### config.mk
export PLATFORM = asap7
export DESIGN_NAME = serial_nibble_loader
export DESIGN_NICKNAME = d
export VERILOG_FILES = /design/src/rtl/serial_nibble_loader.sv
export SDC_FILE = /design/constraint.sdc
export NUM_CORES = 1
export LEC_CHECK = 0
export ABC_AREA = 1
export BUFFER_PORTS_ARGS = -buffer_cell BUFx2_ASAP7_75t_R
export CAP_MARGIN = 20
export CORE_UTILIZATION = 45
export CORNER = BC
export DETAILED_ROUTE_END_ITERATION = 7
export PLACE_DENSITY = 0.66
export SYNTH_ARGS = -nofsm -noshare
export SYNTH_HDL_FRONTEND = slang
export SYNTH_SLANG_ARGS = --single-unit
### constraint.sdc
# times in ps, capacitances in fF
create_clock -name clk -period 130 [get_ports clk]
set_input_delay 6.5 -clock clk [delete_from_list [all_inputs] [get_ports clk]]
set_output_delay 6.5 -clock clk [all_outputs]
set_load 2 [all_outputs]
### src/rtl/serial_nibble_loader.sv
// Bit-serial to parallel loader, MSB first, with optional even-parity check.
// Presents each good word on d with a one-cycle d_valid strobe.
module serial_nibble_loader #(
    parameter int WIDTH     = 4,
    parameter bit PARITY_EN = 1'b1
) (
    input  logic             clk,
    input  logic             rst,
    input  logic             sin,
    input  logic             sin_valid,
    input  logic             abort,
    output logic [WIDTH-1:0] d,
    output logic             d_valid,
    output logic             par_err,
    output logic             busy
);

    localparam int CNTW = $clog2(WIDTH + 1);
    localparam logic [CNTW-1:0] LAST = CNTW'(WIDTH - 1);

    typedef enum logic [0:0] {
        COLLECT,
        PARITY
    } state_t;

    state_t            state_q, state_d;
    logic [WIDTH-1:0]  sh_q, sh_d;
    logic [CNTW-1:0]   cnt_q, cnt_d;
    logic              acc_q, acc_d;
    logic [WIDTH-1:0]  d_q, d_d;
    logic              dv_q, dv_d;
    logic              pe_q, pe_d;
    logic [WIDTH-1:0]  shifted;

    assign shifted = {sh_q[WIDTH-2:0], sin};

    always_comb begin
        state_d = state_q;
        sh_d    = sh_q;
        cnt_d   = cnt_q;
        acc_d   = acc_q;
        d_d     = d_q;
        dv_d    = 1'b0;
        pe_d    = 1'b0;
        // abort wins over a valid bit in the same cycle, so a frame whose
        // final bit coincides with abort produces no pulse at all
        if (abort) begin
            state_d = COLLECT;
            cnt_d   = '0;
            acc_d   = 1'b0;
        end else if (sin_valid) begin
            unique case (state_q)
                COLLECT: begin
                    sh_d  = shifted;
                    acc_d = acc_q ^ sin;
                    if (cnt_q == LAST) begin
                        cnt_d = '0;
                        if (PARITY_EN) begin
                            state_d = PARITY;
                        end else begin
                            d_d  = shifted;
                            dv_d = 1'b1;
                        end
                    end else begin
                        cnt_d = cnt_q + 1'b1;
                    end
                end
                PARITY: begin
                    if ((acc_q ^ sin) == 1'b0) begin
                        d_d  = sh_q;
                        dv_d = 1'b1;
                    end else begin
                        pe_d = 1'b1;
                    end
                    state_d = COLLECT;
                    cnt_d   = '0;
                    acc_d   = 1'b0;
                end
                default: state_d = COLLECT;
            endcase
        end
    end

    always_ff @(posedge clk) begin
        if (rst) begin
            state_q <= COLLECT;
            sh_q    <= '0;
            cnt_q   <= '0;
            acc_q   <= 1'b0;
            d_q     <= '0;
            dv_q    <= 1'b0;
            pe_q    <= 1'b0;
        end else begin
            state_q <= state_d;
            sh_q    <= sh_d;
            cnt_q   <= cnt_d;
            acc_q   <= acc_d;
            d_q     <= d_d;
            dv_q    <= dv_d;
            pe_q    <= pe_d;
        end
    end

    assign d       = d_q;
    assign d_valid = dv_q;
    assign par_err = pe_q;
    assign busy    = (cnt_q != '0) || (state_q == PARITY);

endmodule
==> results of run 1 <==
cells in the final DEF (no fill, tap or decap), types with 2 or more instances in the layout:
cell type  netlist  final
DFFHQNx1        15     14
INVx1           15     13
NAND3x1          5      5
NOR2x1           2      2
BUFx3            0      9
BUFx2            0     18
OAI21x1          4      4
INVx2            3      5
AND4x1           2      2
OA21x2           2      2
OR4x1            2      2
NAND2x1         10     10
AOI21x1         10     10
AND3x2           2      2
repair_timing:
item / CTS / global route
endpoints found under the setup margin: 1 / 5
gates resized for setup: 2 / 1
pin swaps: 1 / 1
hold buffers: 4 / 0
setup buffers: 4 / 2
hold endpoints to repair: 3 / 0
worst max-delay path by stage:
stage | start | endpoint | slack, ps | depth (start not counted)
after floorplan | state_q | sh_q[1] | 5 | 5
after global placement | state_q | sh_q[1] | 7 | 5
after detailed placement | state_q | sh_q[1] | 6 | 5
after CTS | cnt_q[1] | busy | -0.9 | 3
after global routing | state_q | sh_q[3] | -5 | 6
final | state_q | sh_q[3] | -2 | 6
metal layers:
layer / global-route usage [%] / wire length, um
M3: 8.46 / 77
M7: 0 / 0
M5: 2.43 / 7
M6: 0 / 0
M2: 10.5 / 69
M4: 1.78 / 9
per-stage QoR:
step / instances / TNS, ps / util (%) / setup slack (ps)
6_report: 142 / -3.73 / 62.5 / -1.76
5_1_grt: 142 / -20.3 / 62.5 / -5.34
4_1_cts: 140 / -1.26 / 61.7 / -0.858
3_5_place_dp: 128 / 0 / 57.4 / 5.76
3_3_place_gp: 128 / 0 / 57.4 / 7.04
2_1_floorplan: 82 / 0 / - / 5.17
kinds of logic after synthesis:
logic type	share of synthesized area, %
AND/OR/NAND/NOR	29.9
XOR/XNOR	2.93
flip-flops	39.9
AO/OA/AOI/OAI	17.6
buffers and inverters	9.71
cells in the mapped netlist (all sizes together):
| library cell | instances |
|---|---|
| OAI21 | 4 |
| AO21 | 1 |
| OR2 | 1 |
| NOR2 | 3 |
| OA21 | 2 |
| NAND3 | 5 |
| NAND2 | 11 |
| OR4 | 2 |
| XOR2 | 1 |
| XNOR2 | 1 |
| DFFHQN | 15 |
| AND2 | 1 |
| AOI21 | 10 |
| INV | 19 |
| AND3 | 2 |
| NOR3 | 1 |
| BUF | 1 |
| AND4 | 2 |
final cells by class:
class | count | area share, %
inverter | 19 | 6.79
multi-input combinational | 47 | 39.6
tap | 34 | 7.11
clock buffer | 4 | 2.09
sequential | 15 | 31.5
timing repair buffer | 23 | 13.0
worst register-to-register path: stages, from the launching register on:
cell and delay [ps]:
DFFHQNx2 45, BUFx3 18, AND2x4 17, NAND2x2 13, INVx4 11, NAND2x1 9
AOI21x1 9
where the power goes:
group | leakage (nW) | internal (mW) | switching (mW)
clock network | 0.174 | 0.0411 | 0.0551
logic | 6.11 | 0.0169 | 0.0269
registers | 2.52 | 0.175 | 0.00135
total | 8.80 | 0.233 | 0.0834
sequential cells by signal, indices dropped and copies added (netlist names):
signal	flops
d	4
sh_q	4
cnt_q	3
acc_q	1
d_valid	1
par_err	1
state_q	1
==> results.json, run 1 <==
{
  "hold_viol_final": 0,
  "violations": "setup timing",
  "synth_top_area_cell": "DFFHQNx1",
  "ctsLongestPathBuffers": 2,
  "synth_nets": 87,
  "cp.arrival_ps": 154,
  "synth_warnings": 1,
  "via_per_inst": 5.22,
  "max_cap_viol_count": 0,
  "reg2reg_to": "sh_q[3]",
  "holdPathStages": 3,
  "remaining_drc_errors": 0,
  "maxSlewViolCount": 0,
  "drtIter0Drc": 0,
  "criticalPathCategory": "reg2reg",
  "grt_use_total_pct": 4.71,
  "rows": 17,
  "peakVddDrop_uv": 8020,
  "power_density_nw_per_um2": 22700,
  "clkLatencyLatePin_ps": 31,
  "dp.final_hpwl_um": 124,
  "status": "complete, but fails checks",
  "worstRegToRegCells": 6,
  "max_stage_delay_ps": 45,
  "ys_seq_area_share_pct": 39.9,
  "synth_area_leaders": "DFFHQNx1 (40%), AOI21x1 (11%), NAND2x1 (8.0%), NAND3x1 (7.3%), INVx1 (6.0%)",
  "rsz0062_at_grt": "true",
  "grt_pass1_vias": 679,
  "setup_ws_ps": -1.76,
  "drive_gt1_share_pct": 41.7,
  "synthToLayoutAreaGrowth_pct": 27.3,
  "fin_nets": 114,
  "cts_tree": "built",
  "crit_fanout": 5,
  "cp_cell_sequence": "BUFx3, AND2x4, NAND2x2, INVx4, NAND2x1, AOI21x1",
  "die_h_um": 6.94,
  "cts_sinks": 15,
  "setup_viol": 4,
  "initial_utilization_pct": 49.2,
  "clkSlewWorstSetupHoldPaths_ps": 20,
  "post_dp_cell_area_sq_um": 12.8,
  "vias": 741,
  "power_mw": 0.317,
  "finish.instance_area_sq_um": 14.0,
  "syn_area_sq_um": 11.0,
  "final-seq-area_sq_um": 4.39,
  "fp.coreArea_sq_um": 22.3,
  "synth_cells": 82,
  "routabilityCongestion": 0.466,
  "min_period_ps": 132,
  "antenna_cells": 0,
  "hold_start": "abort",
  "cp.buffers_inverters": 2,
  "grt_pass1_wl_um": 288,
  "p_leak_nw": 8.80,
  "start_kind": "flop",
  "dr.pass1.iters": 1,
  "multi_input_area_sq_um": 5.53,
  "holdPathEnd": "d_valid",
  "dieArea_sq_um": 48.1,
  "ant_nets": 0,
  "rrSetupSlack_ps": -2,
  "port_buffers": 11,
  "finClkSkew_ps": 2.16,
  "grt_max_degree": 9,
  "r2r-start": "state_q",
  "avgSynthCellArea_sq_um": 0.134,
  "synth_top_area_share_pct": 39.9,
  "hold_class": "in2reg",
  "cp-end-kind": "flop",
  "crit_required_ps": 152,
  "die_w_um": 6.94,
  "pin_count": 12,
  "synthDistinctLibCells": 22,
  "grt-ovfl-total": 0,
  "post-route-period-util_pct": 101,
  "cts_made_buffers": 3,
  "slowest_stage": "DFFHQNx2",
  "htreeDepth": 1,
  "synth_seq_cells": 15,
  "post_drt_wl_per_cell_um": 1.15,
  "max_slew.worst_pin.slew_ps": 40.9,
  "crit_family": "flip-flops",
  "fmax_mhz": 7590,
  "hold_ws_ps": 2.09,
  "root_buffer": "BUFx2",
  "timing.slew.headroom_pct": 87.2,
  "fill_cells": 127,
  "wirelength_um": 164
}
Power figures use the tool's default switching activity.
==> inputs of run 2 (changes only) <==
- PLACE_DENSITY: 0.66 -> 0.64
- clock period: 130 -> 140 ps (I/O delays scaled with it)
==> run 2 against run 1 <==
The flow now finishes without violations. Setup slack better by 7.0 ps. Wire length is 7.9% lower. Global-route usage down 0.076 points. Critical path type is now reg2out. Largest power group unchanged.
==> results.json, run 2 (synthesis gave the netlist of run 1 again) <==
{
  "status": "completed",
  "pin_count": 12,
  "grt_pass1_vias": 701,
  "wirelength_um": 151,
  "use_m2_pct": 10.9,
  "dp.final_hpwl_um": 127,
  "fill_cells": 118,
  "wl_m3_um": 68,
  "final_common_cell": "BUFx2",
  "grtUsagem4_pct": 1.53,
  "ctsLongestPathBuffers": 2,
  "cts_made_buffers": 3,
  "busiest_layer": "M2",
  "grt_pass1_wl_um": 286,
  "post_drt_wl_per_cell_um": 1.09,
  "tns_ps": 0,
  "remaining_drc_errors": 0,
  "maxSlewViolCount": 0,
  "grt-ovfl-total": 0,
  "final_cell_mix": "BUFx2 (19), DFFHQNx1 (14), INVx1 (13)",
  "clkSlewWorstSetupHoldPaths_ps": 20,
  "initial_utilization_pct": 49.2,
  "max_slew.worst_pin.slew_ps": 41.0,
  "wl_m2_um": 67,
  "finClkSkew_ps": 1.75,
  "cp.arrival_ps": 128,
  "grt_use_total_pct": 4.63,
  "fmax_mhz": 7420,
  "use_m3_pct": 7.94,
  "rows": 17,
  "root_buffer": "BUFx2",
  "dr.pass1.iters": 2,
  "via_per_inst": 4.90,
  "crit_fanout": 3,
  "post-route-period-util_pct": 96.3,
  "power_density_nw_per_um2": 21400,
  "rsz0062_at_grt": "false",
  "htreeDepth": 1,
  "dieArea_sq_um": 48.1,
  "wl_m4_um": 7,
  "criticalPathCategory": "reg2out",
  "die_w_um": 6.94,
  "peakVddDrop_uv": 7460,
  "die_h_um": 6.94,
  "crit_required_ps": 133,
  "seqPwrFrac_pct": 56.1,
  "clkLatencyLatePin_ps": 31,
  "p_leak_nw": 8.45,
  "p_sw_mw": 0.0773,
  "hold_class": "in2reg",
  "drive_gt1_share_pct": 40.0,
  "grt_max_degree": 9,
  "routabilityCongestion": 0.460,
  "drtIter0Drc": 21,
  "fin_nets": 111,
  "port_buffers": 11,
  "p_int_mw": 0.215,
  "ant_nets": 0,
  "min_period_ps": 135,
  "hold_viol_final": 0,
  "synthToLayoutAreaGrowth_pct": 24.7,
  "timing.slew.headroom_pct": 87.2,
  "start_kind": "flop",
  "cp-end-kind": "output port",
  "hold_ws_ps": 2.49,
  "vias": 681,
  "cts_sinks": 15,
  "fp.coreArea_sq_um": 22.3,
  "setup_viol": 0,
  "antenna_cells": 0,
  "max_cap_viol_count": 0,
  "clkPwrFrac_pct": 30.8,
  "cts_tree": "built",
  "pwr-share-comb_pct": 13.1,
  "switching_share_pct": 26.4
}
run 2: cell count changes in the layout (fill, tap and decap cells not counted), sizes merged:
cell	change
BUF	-3
run 2: power by group through the flow:
stage	Combinational (mW)	Sequential, mW	Clock [mW]
5_1_grt	0.0405	0.164	0.0971
2_1_floorplan	0.0284	0.170	0
4_1_cts	0.0380	0.164	0.0923
3_5_place_dp	0.0361	0.170	0
3_3_place_gp	0.0359	0.170	0
6_report	0.0385	0.164	0.0901
run 2: layer usage:
layer  part of all wire, %  vias up
M1                       -      303
M2                      44      336
M3                      45       31
M4                     4.6       11
M5                     4.6        0
M6                       0        0
M7                       0        -
run 2: final timing paths:
kind                   to  cells after the start      from  slack [ps]
setup / recovery     busy                      3  cnt_q[1]           5
hold / removal    d_valid                      3     abort           2
setup reg to reg  sh_q[3]                      6   state_q          11
hold reg to reg      d[3]                      3      d[3]          44
run 2: cell type report:
| class | instances | area, sq um | area share, % |
|---|---|---|---|
| flip-flops and latches | 15 | 4.39 | 32.1 |
| clock buffers | 4 | 0.292 | 2.13 |
| multi-input cells | 47 | 5.53 | 40.4 |
| inverters | 19 | 0.948 | 6.93 |
| repair buffers | 20 | 1.53 | 11.2 |
| well taps | 34 | 0.991 | 7.25 |
run 2: per-stage QoR:
step           setup slack [ps]  instances  total power [mW]  instance area (sq um)  utilization (%)
6_report                   5.21        139             0.293                   13.7             61.3
5_1_grt                    1.12        139             0.302                   13.7             61.3
4_1_cts                    1.99        137             0.294                   13.5             60.4
3_5_place_dp               15.8        128             0.207                   12.8             57.3
3_3_place_gp               17.7        128             0.206                   12.8             57.3
2_1_floorplan              9.78         82             0.199                   11.0                -
run 2: repair_timing:
item	CTS	global route
setup endpoints to repair	1	1
setup buffers	1	2
resized for setup	1	2
endpoints found under the hold margin	3	0
hold buffers	4	0
run 2: critical path, cell delays in order, from the launching register on:
cell and delay (ps):
DFFHQNx1 44, INVx2 9, OR4x1 26, BUFx2 16
==> inputs of run 3 (changes only) <==
- ABC_AREA: 1 -> unset
- SETUP_SLACK_MARGIN: unset -> 40.0
==> run 3 against run 2 <==
Clock skew decreased by 0.46 ps. Hold slack worse by 1.6 ps. Maximum frequency fell by 1.5%. Combinational power is 4% higher. Critical path type unchanged. Largest power group unchanged.
==> results.json, run 3 <==
{
  "grt_pass1_vias": 693,
  "antenna_cells": 0,
  "final_cell_mix": "BUFx3 (16), INVx1 (14), DFFHQNx1 (14)",
  "grt-ovfl-total": 0,
  "criticalPathCategory": "reg2out",
  "crit_required_ps": 133,
  "dr.pass1.iters": 2,
  "cts_tree": "built",
  "die_h_um": 6.68,
  "synth_ff_type": "DFFHQNx1",
  "remaining_drc_errors": 0,
  "finish.instance_area_sq_um": 13.3,
  "power_density_nw_per_um2": 25700,
  "ctsLongestPathBuffers": 2,
  "port_buffers": 11,
  "dp.final_hpwl_um": 115,
  "rsz0062_at_grt": "true",
  "dieArea_sq_um": 44.7,
  "rows": 17,
  "clkSlewWorstSetupHoldPaths_ps": 20,
  "synthToLayoutAreaGrowth_pct": 34.4,
  "synth_top_area_share_pct": 44.3,
  "crit_fanout": 2,
  "grt_use_total_pct": 5.11,
  "vias": 696,
  "ant_nets": 0,
  "peakVddDrop_uv": 11200,
  "synth_top_area_cell": "DFFHQNx1",
  "synth_compound_gate_area_share_pct": 20.5,
  "power_mw": 0.341,
  "dp_slack_ps": 2.32,
  "htreeDepth": 1,
  "pin_count": 12,
  "initial_utilization_pct": 46.3,
  "synthArstFlopShare_pct": 0,
  "yosysMostFrequentCell": "INVx1",
  "die_w_um": 6.68,
  "cts_sinks": 15,
  "busiest_layer": "M2",
  "min_period_ps": 137,
  "grt_pass1_wl_um": 282,
  "fmax_mhz": 7310,
  "root_buffer": "BUFx2",
  "final_common_cell": "BUFx3",
  "use_m3_pct": 9.30,
  "status": "completed",
  "post-route-period-util_pct": 97.7,
  "syn_area_sq_um": 9.87,
  "synth_warnings": 1,
  "cp.arrival_ps": 130,
  "grtUsagem4_pct": 2.53,
  "synth_seq_cells": 15,
  "use_m2_pct": 10.8,
  "setup_viol": 0,
  "synth_cells": 78,
  "synth_comb_area_leader": "simple AND/OR/NAND/NOR gates",
  "synthDistinctLibCells": 22,
  "synth_nets": 83,
  "timing.slew.headroom_pct": 88.8,
  "fin_nets": 110,
  "synth-xor-area-share_pct": 1.77,
  "p_leak_nw": 9.20,
  "max_cap_viol_count": 0,
  "drive_gt1_share_pct": 55.8,
  "fill_cells": 132,
  "ys_seq_area_share_pct": 44.3,
  "fp.coreArea_sq_um": 21.3,
  "hold_ws_ps": 0.913,
  "clkLatencyLatePin_ps": 32,
  "synth_fa_ha_area_share_pct": 0,
  "grt_max_degree": 10,
  "maxSlewViolCount": 0,
  "finClkSkew_ps": 1.29,
  "max_slew.worst_pin.slew_ps": 36.0,
  "avgSynthCellArea_sq_um": 0.127,
  "post_dp_cell_area_sq_um": 11.6,
  "via_per_inst": 5.04,
  "hold_viol_final": 0,
  "synthTopCellsByCount": "INVx1 (16), DFFHQNx1 (15), OA21x2 (11)",
  "cp-end-kind": "output port",
  "hold_class": "in2reg",
  "post_drt_wl_per_cell_um": 1.17,
  "drtIter0Drc": 6,
  "setup_ws_ps": 3.17,
  "start_kind": "flop",
  "wirelength_um": 161,
  "synth_area_leaders": "DFFHQNx1 (44%), OA21x2 (11%), INVx1 (7.1%), NOR2x1 (7.1%), OA211x2 (7.1%)",
  "yosys.area_share.simple_pct": 22.6,
  "routabilityCongestion": 0.479,
  "cts_made_buffers": 3
}
run 3: path summary, 6_finish.rpt:
path	from	end	slack, ps	cells past startpoint
setup reg to reg	acc_q	d[2]	7	4
hold reg to reg	d[1]	d[1]	48	2
setup / recovery	state_q	busy	3	4
hold / removal	sin	par_err	0.9	3
run 3: logic make-up after synthesis:
kind of cell    Yosys count
simple gates             23
buf+inv                  20
compound gates           19
flops                    15
xor+xnor                  1
run 3: per-stage QoR:
| stage | utilization (%) | TNS [ps] | cells |
|---|---|---|---|
| after detailed placement | 54.7 | 0 | 122 |
| after CTS | 61.4 | 0 | 136 |
| after global placement | 54.7 | 0 | 122 |
| after global routing | 62.2 | -1.65 | 138 |
| after floorplan | - | 0 | 78 |
| final | 62.2 | 0 | 138 |
run 3: critical path: stages, from the launching register on:
cell and delay, ps:
DFFHQNx1 42, BUFx3 15, AND4x1 22, INVx1 6, BUFx3 13
run 3: final cells by class:
cell class / instances / area [sq um] / share of cell area [%]
Sequential cell: 15 / 4.39 / 33.1
Timing Repair Buffer: 25 / 2.13 / 16.0
Multi-Input combinational cell: 43 / 4.49 / 33.8
Clock buffer: 4 / 0.452 / 3.41
Tap cell: 34 / 0.991 / 7.47
Inverter: 17 / 0.816 / 6.15
run 3: what timing repair did:
action / 4_1_cts / 5_1_grt
setup endpoints to repair: 20 / 21
hold buffers: 3 / 0
pin swaps: 3 / 3
endpoints found under the hold margin: 2 / 0
setup buffers: 7 / 2
gates resized for setup: 8 / 1
run 3: power breakdown:
group          switching, mW  total [mW]  internal (mW)
logic                 0.0191      0.0402         0.0211
clock network         0.0557       0.133         0.0770
registers            0.00240       0.168          0.165
total                 0.0771       0.341          0.263
run 3: metal layers:
metal	up-vias	wire length, um	share of wire, %
M7	-	0	0
M3	29	73	45
M6	0	0	0
M1	305	-	-
M4	10	11	6.8
M5	0	8	5.0
M2	352	67	42
